`src/rtl/song_judge.sv`:
```
// -----------------------------------------------------------------------------
// song_judge
//
// Rhythm-game judging stage. A start pulse launches playback of one stored
// song: for every step the expected note is fetched from an external
// synchronous ROM, shown on guide_key, and the player's first new key press
// inside the step window is judged as a hit or a miss. Hit and miss totals
// saturate at 255 and are held after the song ends or is aborted so the
// score screen can show them.
//
// Parameters
//   STEP_CYCLES  PLAY cycles per note step (2..65535)
//   SONG_LEN     notes per song (1..16)
//
// Ports
//   CLK         system clock, rising edge
//   RESETN      asynchronous reset, active high
//   start       begin a song (honoured in IDLE and DONE only)
//   abort       return to IDLE from any state, beats start
//   song_sel    song number, latched at start
//   key         player keys, synchronous to CLK, bit n = note n
//   rom_addr    note ROM address {latched song, step}
//   rom_data    one-hot expected note from ROM (0 = rest), 1-cycle latency
//   guide_key   expected note of the current step
//   hit_pulse   one-cycle pulse per hit
//   miss_pulse  one-cycle pulse per miss
//   hit_cnt     saturating hit total
//   miss_cnt    saturating miss total
//   led_code    00 neutral, 01 hit, 10 miss, 11 song done
//   busy        high in FETCH, LOAD and PLAY
//   done        high in DONE
// -----------------------------------------------------------------------------
module song_judge #(
    parameter int STEP_CYCLES = 8,
    parameter int SONG_LEN    = 16
) (
    input  logic       CLK,
    input  logic       RESETN,
    input  logic       start,
    input  logic       abort,
    input  logic [2:0] song_sel,
    input  logic [7:0] key,
    output logic [6:0] rom_addr,
    input  logic [7:0] rom_data,
    output logic [7:0] guide_key,
    output logic       hit_pulse,
    output logic       miss_pulse,
    output logic [7:0] hit_cnt,
    output logic [7:0] miss_cnt,
    output logic [1:0] led_code,
    output logic       busy,
    output logic       done
);

    localparam logic [2:0] ST_IDLE  = 3'd0;
    localparam logic [2:0] ST_FETCH = 3'd1;
    localparam logic [2:0] ST_LOAD  = 3'd2;
    localparam logic [2:0] ST_PLAY  = 3'd3;
    localparam logic [2:0] ST_DONE  = 3'd4;

    localparam logic [15:0] LAST_CYC  = 16'(STEP_CYCLES - 1);
    localparam logic [3:0]  LAST_STEP = 4'(SONG_LEN - 1);

    localparam logic [1:0] LED_NEUTRAL = 2'b00;
    localparam logic [1:0] LED_HIT     = 2'b01;
    localparam logic [1:0] LED_MISS    = 2'b10;
    localparam logic [1:0] LED_DONE    = 2'b11;

    logic [2:0]  state;
    logic [3:0]  step;
    logic [15:0] cyc_cnt;
    logic [7:0]  key_q;
    logic [2:0]  sel_q;
    logic        pressed;

    logic [7:0]  press;
    logic        in_play;
    logic        last_cyc;
    logic        first_press;
    logic        is_hit;
    logic        is_miss;

    // Only rising key edges count, so a key held across a step boundary
    // cannot be judged twice.
    assign press       = key & ~key_q;
    assign in_play     = (state == ST_PLAY);
    assign last_cyc    = (cyc_cnt == LAST_CYC);
    assign first_press = in_play && !pressed && (press != 8'd0);
    assign is_hit      = first_press && (press == guide_key) && (guide_key != 8'd0);
    // A press in the final cycle counts as the step's press, so the
    // end-of-step miss is only taken when no press was seen at all.
    assign is_miss     = (first_press && !is_hit) ||
                         (in_play && !pressed && (press == 8'd0) && last_cyc &&
                          (guide_key != 8'd0));

    assign rom_addr = {sel_q, step};
    assign busy     = (state == ST_FETCH) || (state == ST_LOAD) || (state == ST_PLAY);
    assign done     = (state == ST_DONE);

    // NOTE: all state below is written with non-blocking assignments so every
    // register samples the pre-edge values of the others; blocking writes here
    // would make the result depend on statement order.
    always_ff @(posedge CLK or posedge RESETN) begin
        if (RESETN) begin
            state      <= ST_IDLE;
            step       <= 4'd0;
            cyc_cnt    <= 16'd0;
            key_q      <= 8'd0;
            sel_q      <= 3'd0;
            pressed    <= 1'b0;
            guide_key  <= 8'd0;
            hit_pulse  <= 1'b0;
            miss_pulse <= 1'b0;
            hit_cnt    <= 8'd0;
            miss_cnt   <= 8'd0;
            led_code   <= LED_NEUTRAL;
        end else begin
            key_q      <= key;
            hit_pulse  <= 1'b0;
            miss_pulse <= 1'b0;

            if (abort) begin
                // Counts are deliberately left alone for the score screen.
                state     <= ST_IDLE;
                guide_key <= 8'd0;
                led_code  <= LED_NEUTRAL;
            end else begin
                case (state)
                    ST_IDLE, ST_DONE: begin
                        if (start) begin
                            sel_q    <= song_sel;
                            step     <= 4'd0;
                            hit_cnt  <= 8'd0;
                            miss_cnt <= 8'd0;
                            state    <= ST_FETCH;
                        end
                    end

                    // rom_addr is presented this cycle; data arrives next cycle.
                    ST_FETCH: state <= ST_LOAD;

                    ST_LOAD: begin
                        guide_key <= rom_data;
                        led_code  <= LED_NEUTRAL;
                        cyc_cnt   <= 16'd0;
                        pressed   <= 1'b0;
                        state     <= ST_PLAY;
                    end

                    ST_PLAY: begin
                        if (is_hit) begin
                            hit_pulse <= 1'b1;
                            led_code  <= LED_HIT;
                            if (hit_cnt != 8'hFF) hit_cnt <= hit_cnt + 8'd1;
                        end
                        if (is_miss) begin
                            miss_pulse <= 1'b1;
                            led_code   <= LED_MISS;
                            if (miss_cnt != 8'hFF) miss_cnt <= miss_cnt + 8'd1;
                        end
                        if (first_press) pressed <= 1'b1;

                        if (last_cyc) begin
                            if (step == LAST_STEP) begin
                                // Song end overrides the judgement colour of
                                // the final cycle; the pulse still fires.
                                state     <= ST_DONE;
                                guide_key <= 8'd0;
                                led_code  <= LED_DONE;
                            end else begin
                                step  <= step + 4'd1;
                                state <= ST_FETCH;
                            end
                        end else begin
                            cyc_cnt <= cyc_cnt + 16'd1;
                        end
                    end

                    default: state <= ST_IDLE;
                endcase
            end
        end
    end

endmodule
```
`config.mk`:
```
export PLATFORM = ihp-sg13g2
export DESIGN_NAME = song_judge
export DESIGN_NICKNAME = d
export VERILOG_FILES = /design/src/rtl/song_judge.sv
export SDC_FILE = /design/constraint.sdc
export NUM_CORES = 1
export LEC_CHECK = 0
export CORE_ASPECT_RATIO = 0.7
export CORE_MARGIN = 20
export CORE_UTILIZATION = 30
export DETAILED_ROUTE_END_ITERATION = 10
export DONT_BUFFER_PORTS = 1
export PLACE_DENSITY = 0.53
export SLEW_MARGIN = 5
export SYNTH_ARGS = -nofsm -noshare
export SYNTH_HDL_FRONTEND = slang
export SYNTH_SLANG_ARGS = --single-unit
```
`constraint.sdc`:
```
create_clock -name CLK -period 2.7 [get_ports CLK]
set_clock_uncertainty 0.2 [all_clocks]
set_input_delay 0.27 -clock CLK [delete_from_list [all_inputs] [get_ports CLK]]
set_output_delay 0.27 -clock CLK [all_outputs]
set_load 0.02 [all_outputs]
```
==> metrics.cfg, run 1 <==
[critical_path]
crit_type=flop to flop
r2r_start=cyc_cnt[10]$_DFFE_PP0P_
r2r_slack_ns=0.70
r2r-end=guide_key[1]$_DFFE_PP0P_
crit_arrival_ns=1.96
cp_max_fo=7
setup.worst_path.end_class=flop
required_ns=2.66
reg2reg_depth=9
start_kind=flop

[die]
die_y_um=154
row_count=29
n_tap_cell=0
dieArea_um2=31400
core_area_um2=17900
io_pins=60
die-width_um=203
start_util_pct=31.4

[global_route]
grtUsagemetal4_pct=0
grt_max_degree=17
metal2_usage_pct=10.3
grt_pass1_wl_um=17700
antenna_found_initial=0
first_global_vias=2606
busiest_layer=Metal2
use_metal3_pct=10.1
overflow=0
groute.usage.overall_pct=5.10

[drt]
wirelength_um=11400
firstDrtPassIters=4
drc_errors=0
wire_per_inst_um=30.2
drtIter0Drc=104
via_per_inst=6.45
postRouteAntennaNets=0
vias=2438

[logic_synthesis]
ys_seq_area_share_pct=55.0
synth_comb_area_leader=simple AND/OR/NAND/NOR gates
synth-seq-cells=63
synth-main-ff-cell=dfrbpq_1
yosysWarnings=1
syn_avg_cell_area_um2=17.2
synthDistinctLibCells=30
synth_compound_area_share_pct=8.98
synth.area.mux_share_pct=1.97
synth_fp_nets=350
synth-simple-area-share_pct=23.5
syn_area_um2=5610
netlist_instances=327
synth-xor-area-share_pct=6.98

[cts]
clkTransAtPathRegs_ns=0.03
cts_sinks=63
ctsResizeCount=0
cts.path.max_buffers=2
cts_root_buf=buf_8
htree_levels=4
worstSkewPairLatency_ns=0.29
numCtsBuffers=17
cts_tree=built

[timing]
max_freq_mhz=499
drv_fanout=1
hold_ws_ns=0.0264
slew_headroom_pct=84.3
rsz0062_at_grt=false
setup_viol_count_final=0
post-route-period-util_pct=74.2
post-route-min-period_ns=2.00
worst_pin_slew_ns=0.395
hold_viol=0
setup_slack_ns=0.696
tns_ns=0
slew_viol_final=0

[finish]
final_util_pct=37.9
area_delta_synth_final_pct=20.8
layout_common_cells=dfrbpq_1 (63), nor2_1 (43), o21ai_1 (32), inv_1 (25), nand3_1 (23)
nets=402
stdcell_area_um2=6780
n_antenna_cell=0
final_layout_size_suffix_gt1_share_pct=7.67
final_cells=378
final_common_cell=dfrbpq_1

[power_and_ir_drop]
vdd_drop_max_mv=4.28
total_power_mw=2.80
powerDensity_nw_per_um2=413
cellLeakagePower_nw=740

[placement]
gp_congestion=0.531
dp.final_hpwl_um=8610
portBuffers=0
dp_cells=338
pre_cts_ws_ns=0.748
postPlaceCellArea_um2=5670

[outcome]
status=complete, but fails checks
violations=max-fanout violations

[hold_path]
hold_end=guide_key[4]$_DFFE_PP0P_
hp-start=abort
hold_class=primary input to flop
hold_depth=3

[run]
maxCapViolations=0

==> final cells by class <==
type | count | area [µm²]
fill | 1103 | 11100
sequential | 63 | 3090
multi-input combinational | 233 | 2320
clock buffer | 17 | 749
timing repair buffer | 40 | 481
inverter | 24 | 131
clock inverter | 1 | 5.44
==> worst max-delay path, cell delays in order, from the launching register on <==
cell      delay [ns]
dfrbpq_1        0.21
nor4_1          0.26
and4_1          0.27
nand2_1         0.13
or2_1           0.15
a21oi_2         0.14
buf_1           0.17
buf_1           0.17
nand3_1         0.11
o21ai_1         0.06
==> cell families after synthesis <==
kind of cell / after synthesis
simple gates: 147
flops: 63
compound gates: 53
buf+inv: 31
xor+xnor: 27
mux: 6
==> report_power, final <==
part / total [mW] / switching (mW) / internal [mW]
registers: 1.42 / 0.0666 / 1.35
clock network: 1.22 / 0.330 / 0.885
logic: 0.165 / 0.0896 / 0.0751
==> layer usage <==
layer | vias to the layer above | routed length [µm]
Metal5 | - | 0
Metal4 | 0 | 57
Metal3 | 20 | 6210
Metal2 | 1148 | 5150
Metal1 | 1270 | -
==> state kept, by name, indices dropped and copies added (netlist names) <==
name and flops:
cyc_cnt 16, guide_key 8, hit_cnt 8, hit_pulse 1
key_q 8, led_code 2, miss_cnt 8, miss_pulse 1
pressed 1, sel_q 3, state 3, step 4
==> synth_stat cells, types with 4 or more instances <==
cell	n	area share (%)
buf_1	4	0.52
nor3_1	7	1.1
nor2b_2	8	1.8
xor2_1	9	2.3
nand4_1	10	1.9
dfrbpq_1	63	55
nand2_1	21	2.7
o21ai_1	32	5.2
or2_1	5	0.81
nor2b_1	4	0.65
nor4_1	9	1.7
nor2_1	43	5.6
nand3_1	23	3.7
a21oi_1	11	1.8
xnor2_1	18	4.7
a22oi_1	8	1.5
inv_1	24	2.3
and2_1	7	1.1
mux2_1	5	1.6
==> worst max path at each step <==
stage	slack, ns	cells after the start	start	endpoint
3_5_place_dp	0.75	9	cyc_cnt[9]$_DFFE_PP0P_	guide_key[2]$_DFFE_PP0P_
3_3_place_gp	0.70	8	key[3]	miss_cnt[6]$_DFFE_PP0P_
5_1_grt	0.58	9	cyc_cnt[9]$_DFFE_PP0P_	guide_key[1]$_DFFE_PP0P_
4_1_cts	0.75	9	cyc_cnt[9]$_DFFE_PP0P_	guide_key[7]$_DFFE_PP0P_
2_1_floorplan	0.92	1	RESETN	cyc_cnt[0]$_DFFE_PP0P_
6_report	0.70	9	cyc_cnt[10]$_DFFE_PP0P_	guide_key[1]$_DFFE_PP0P_
==> what timing repair did <==
item | CTS | global route
setup buffers | 0 | 0
hold buffers | 21 | 0
endpoints found under the hold margin | 29 | 0
No activity file was read; power rests on OpenSTA's default activity.
==> run 2: changes to the inputs <==
ABC_AREA = 1   (was default)
clock period = 2 ns   (was 2.7 ns; I/O delays follow)
==> metrics.cfg, run 2 <==
[drt]
firstDrtPassIters=4  ; unchanged
vias=2820  ; +16%
wire_per_inst_um=26.2  ; -13%
drtIter0Drc=83  ; -20%
wirelength_um=12400  ; +8.8%
postRouteAntennaNets=0  ; unchanged
drc_errors=0  ; unchanged
via_per_inst=5.94  ; -8.0%

[cts]
worstSkewPairLatency_ns=0.29  ; about the same
cts.path.max_buffers=2  ; unchanged
numCtsBuffers=17  ; unchanged
clkTransAtPathRegs_ns=0.03  ; about the same
htree_levels=4  ; unchanged
cts_tree=built
cts_sinks=63  ; unchanged
ctsResizeCount=0  ; unchanged
cts_root_buf=buf_8

[timing]
slew_headroom_pct=86.4  ; +2.1 points
drv_fanout=1  ; unchanged
hold_ws_ns=0.0228  ; -0.00359 ns
max_freq_mhz=562  ; +13%
post-route-period-util_pct=88.9  ; +15 points
hold_viol=0  ; unchanged
tns_ns=0  ; unchanged
worst_pin_slew_ns=0.341  ; -0.0536 ns
post-route-min-period_ns=1.78  ; -0.226 ns
setup_viol_count_final=0  ; unchanged
slew_viol_final=0  ; unchanged
rsz0062_at_grt=false

[logic_synthesis]
synth.area.top_cells=dfrbpq_1 (51%), nand2_1 (7.7%), nor2_1 (7.1%)
syn_area_um2=6090  ; +8.5%
synth-main-ff-cell=dfrbpq_1
synth_most_common_cell=nand2_1
synthDistinctLibCells=30  ; unchanged
synth-seq-cells=63  ; unchanged
ys_top_cells_by_count=nand2_1 (65), dfrbpq_1 (63), nor2_1 (60), inv_1 (53), nand3_1 (33)
ys_seq_area_share_pct=50.7  ; -4.3 points
syn_avg_cell_area_um2=14.6  ; -15%
yosysWarnings=1  ; unchanged
synth_fp_nets=439  ; +25%
synth_top_area_share_pct=50.7  ; -4.3 points
netlist_instances=416  ; +27%
yosysTopAreaCell=dfrbpq_1

[die]
io_pins=60  ; unchanged
die_y_um=159  ; +3.1%
n_tap_cell=0  ; unchanged
start_util_pct=31.6  ; +0.24 points
dieArea_um2=33500  ; +6.6%
core_area_um2=19300  ; +7.7%
row_count=30  ; +3.4%
die-width_um=210  ; +3.4%

[placement]
gp_congestion=0.513  ; -3.5%
dp.final_hpwl_um=9700  ; +13%
portBuffers=0  ; unchanged
postPlaceCellArea_um2=6190  ; +9.1%

[critical_path]
required_ns=1.96  ; -0.70 ns
cp_max_fo=8  ; +1
r2r_slack_ns=0.22  ; -0.47 ns
setup.worst_path.end_class=flop
start_kind=flop
crit_arrival_ns=1.74  ; -0.22 ns
crit_type=flop to flop

[finish]
num-fill-cells=1229  ; +11%
area_delta_synth_final_pct=19.9
register_area_um2=3090  ; unchanged
largest-register=cyc_cnt
final_common_cell=nand2_1
multi_input_area_um2=2620  ; +13%
stdcell_area_um2=7300  ; +7.7%
final_layout_size_suffix_gt1_share_pct=9.05  ; +1.4 points
largest_register_ffs=16  ; unchanged
n_antenna_cell=0  ; unchanged
layout_common_cells=nand2_1 (65), dfrbpq_1 (63), nor2_1 (60), inv_1 (54), nand3_1 (33)
nets=499  ; +24%

[outcome]
violations=max-fanout violations
status=complete, but fails checks

[global_route]
overflow=0  ; unchanged
grt_pass1_wl_um=19800  ; +12%
first_global_vias=3100  ; +19%
antenna_found_initial=0  ; unchanged
grt_max_degree=17  ; unchanged
groute.usage.overall_pct=5.21  ; +0.11 points

[power_and_ir_drop]
vdd_drop_max_mv=10.7  ; +150%
powerDensity_nw_per_um2=579  ; +40%
cellLeakagePower_nw=789  ; +6.6%

[run]
maxCapViolations=0  ; unchanged

[hold_path]
hold_class=primary input to async pin

[run 2: layout make-up]
cell class              count  share of cell area, %
inverters                  56                   4.30
flip-flops and latches     63                   42.3
clock buffers              17                   10.3
repair buffers             46                   7.21
multi-input cells         292                   35.9
clock inverters             1                 0.0746
[run 2: cell families after synthesis]
group                     after synthesis  share of synthesized area [%]
and+or+nand+nor                       235                           32.5
DFF                                    63                           50.7
buffers and inverters                  61                           6.32
AOI/OAI and AO/OA                      42                           6.73
xor gates and xnor gates               12                           2.86
muxes                                   3                          0.894
[run 2: routing by layer]
| layer | global-route usage, % | routed length, µm | up-vias |
|---|---|---|---|
| Metal1 | - | - | 1507 |
| Metal5 | 0 | 0 | - |
| Metal3 | 9.99 | 6620 | 20 |
| Metal4 | 0 | 98 | 0 |
| Metal2 | 10.9 | 5710 | 1293 |
[run 2: repair_timing]
| action | 4_1_cts | 5_1_grt |
|---|---|---|
| setup endpoints to repair | 0 | 4 |
| setup buffers | 0 | 1 |
| hold buffers | 21 | 0 |
| hold endpoints to repair | 27 | 0 |
[run 2: worst paths after layout]
check / depth (start not counted) / to / from
worst min register to register: 2 / cyc_cnt[13]$_DFFE_PP0P_ / cyc_cnt[13]$_DFFE_PP0P_
min in group CLK: 1 / key_q[3]$_DFF_PP0_ / key[3]
max in group asynchronous: 3 / cyc_cnt[7]$_DFFE_PP0P_ / RESETN
worst min-delay path: 1 / guide_key[1]$_DFFE_PP0P_ / RESETN
worst max register to register: 7 / guide_key[4]$_DFFE_PP0P_ / step[0]$_DFFE_PP0P_
worst max-delay path: 7 / guide_key[4]$_DFFE_PP0P_ / step[0]$_DFFE_PP0P_
[run 2: per-stage QoR]
step	std cells	utilization, %	setup slack [ns]	power, mW
6_report	475	37.9	0.222	4.23
5_1_grt	475	37.9	0.0270	4.39
4_1_cts	473	37.8	0.192	4.26
3_5_place_dp	434	32.1	0.196	2.57
3_3_place_gp	434	32.1	0.247	2.56
2_1_floorplan	416	-	0.288	2.44
[run 2: critical path: stages, from the launching register on]
cell,delay (ns)
dfrbpq_1,0.25
inv_1,0.12
nor3_1,0.26
nand4_1,0.34
a21oi_2,0.18
buf_2,0.15
nand3_1,0.09
o21ai_1,0.06
[run 2: report_power, final]
group,internal [mW],switching [mW]
logic,0.193,0.326
clock network,1.20,0.453
registers,1.92,0.138
total,3.31,0.917
==> run 3: changes to the inputs <==
--- a/config.mk
+++ b/config.mk
@@ -13,4 +13,5 @@
 export DONT_BUFFER_PORTS = 1
 export PLACE_DENSITY = 0.53
+export RECOVER_POWER = 100
 export SLEW_MARGIN = 5
 export SYNTH_ARGS = -nofsm -noshare
==> constraint.sdc (replaced) <==
create_clock -name CLK -period 1.9 [get_ports CLK]
set_clock_uncertainty 0.2 [all_clocks]
set_input_delay 0.19 -clock CLK [delete_from_list [all_inputs] [get_ports CLK]]
set_output_delay 0.19 -clock CLK [all_outputs]
set_load 0.01 [all_outputs]
==> metrics.cfg, run 3 (same netlist as run 2, synthesis figures left out) <==
[outcome]
status=complete, but fails checks
violations=max-fanout violations

[finish]
n_antenna_cell=0  ; unchanged
final_common_cell=nand2_1
final_layout_size_suffix_gt1_share_pct=7.90  ; -1.2 points
nets=505  ; +1.2%
num-fill-cells=1258  ; +2.4%
largest_register_ffs=16  ; unchanged
multi_input_area_um2=2600  ; -0.83%
final_util_pct=38.1  ; +0.16 points
register_area_um2=3090  ; unchanged
largest-register=cyc_cnt
area_delta_synth_final_pct=20.4
layout_common_cells=nand2_1 (66), nor2_1 (63), dfrbpq_1 (63), inv_1 (54), nand3_1 (33)

[global_route]
groute.usage.overall_pct=5.38  ; +0.17 points
grt_pass1_wl_um=20400  ; +2.6%
overflow=0  ; unchanged
antenna_found_initial=0  ; unchanged
first_global_vias=3098  ; -0.065%
grt_max_degree=17  ; unchanged

[timing]
slew_headroom_pct=86.2  ; -0.23 points
hold_ws_ns=0.0841  ; +0.0613 ns
post-route-period-util_pct=91.9
setup_viol_count_final=0  ; unchanged
drv_fanout=1  ; unchanged
max_freq_mhz=573
slew_viol_final=0  ; unchanged
worst_pin_slew_ns=0.347  ; +0.00577 ns
hold_viol=0  ; unchanged
rsz0062_at_grt=false
post-route-min-period_ns=1.75
setup_slack_ns=0.154  ; -0.0673 ns
tns_ns=0  ; unchanged

[critical_path]
crit_path_start=abort
reg2reg_depth=11  ; +4
crit_type=primary input to flop
setup.worst_path.end_class=flop
start_kind=primary input
r2r_start=hit_cnt[1]$_DFFE_PP0P_
cp_max_fo=8  ; unchanged
r2r-end=hit_cnt[5]$_DFFE_PP0P_
r2r_slack_ns=0.23  ; about the same
endpoint=cyc_cnt[7]$_DFFE_PP0P_
crit_arrival_ns=1.71  ; -0.03 ns
required_ns=1.87  ; -0.09 ns

[cts]
numCtsBuffers=17  ; unchanged
cts_root_buf=buf_8
cts_sinks=63  ; unchanged
cts_tree=built
cts.path.max_buffers=2  ; unchanged
htree_levels=4  ; unchanged
clkTransAtPathRegs_ns=0.03  ; about the same
worstSkewPairLatency_ns=0.29  ; about the same

[drt]
postRouteAntennaNets=0  ; unchanged
wirelength_um=12800  ; +3.0%
vias=2877  ; +2.0%
wl_metal2_um=5910  ; +3.4%
firstDrtPassIters=4  ; unchanged
via_per_inst=5.98  ; +0.75%
drc_errors=0  ; unchanged
wire_per_inst_um=26.6  ; +1.7%
drtIter0Drc=90  ; +8.4%
wl_metal4_um=132  ; +35%
route.metal3.wl_um=6750  ; +2.1%

[die]
n_tap_cell=0  ; unchanged
core_area_um2=19300  ; unchanged
row_count=30  ; unchanged
io_pins=60  ; unchanged
start_util_pct=31.6  ; unchanged
dieArea_um2=33500  ; unchanged
die-width_um=210  ; unchanged
die_y_um=159  ; unchanged

[placement]
pre_cts_ws_ns=0.185  ; -0.0105 ns
gp_congestion=0.517  ; +0.84%
dp.final_hpwl_um=9930  ; +2.4%
portBuffers=0  ; unchanged

[power_and_ir_drop]
powerDensity_nw_per_um2=603  ; +4.1%
vdd_drop_max_mv=9.69  ; -9.2%
total_power_mw=4.42  ; +4.6%
cellLeakagePower_nw=782  ; -0.94%

[run]
maxCapViolations=0  ; unchanged

[hold_path]
hold_class=primary input to flop

## run 3: how the worst min path moves through the flow
stage	startpoint	endpoint	cells past startpoint
5_1_grt	key[1]	key_q[1]$_DFF_PP0_	1
3_5_place_dp	key[7]	key_q[7]$_DFF_PP0_	0
2_1_floorplan	key[0]	key_q[0]$_DFF_PP0_	0
6_report	key[3]	key_q[3]$_DFF_PP0_	1
4_1_cts	key[3]	key_q[3]$_DFF_PP0_	1
3_3_place_gp	key[7]	key_q[7]$_DFF_PP0_	0
## run 3: what timing repair did
action / CTS / global route
setup buffers: 0 / 1
hold endpoints to repair: 30 / 0
hold buffers: 22 / 0
setup endpoints to repair: 0 / 5
resized for setup: 0 / 1
## run 3: cell type report
cell class	count	area share [%]
clock buffers	17	10.2
inverters	56	4.28
multi-input cells	292	35.4
flip-flops and latches	63	42.1
repair buffers	52	7.89
clock inverters	1	0.0742
## run 3: per-stage QoR
step	cells	instance area, µm²
after floorplan	416	6090
after global placement	439	6240
after detailed placement	439	6240
after CTS	479	7360
after global routing	481	7330
final	481	7330
## run 3: critical path: stages
cell           delay, ns
dlygate4sd3_1       0.39
buf_1               0.17
inv_1               0.07
nand2_1             0.11
inv_1               0.08
nand2_2             0.11
nor2_1              0.16
inv_2               0.09
nor2_1              0.12
and2_1              0.13
nor2_1              0.04
nor2b_1             0.05
## run 3: routing by layer
metal,global-route usage [%],up-vias,share of wire [%]
Metal1,-,1519,-
Metal2,11.3,1333,46
Metal3,10.2,25,53
Metal4,0,0,1.0
Metal5,0,-,0
## run 3: where the power goes
group / switching, mW / internal, mW
Clock: 0.477 / 1.26
Combinational: 0.342 / 0.208
Sequential: 0.113 / 2.02
Total: 0.932 / 3.49
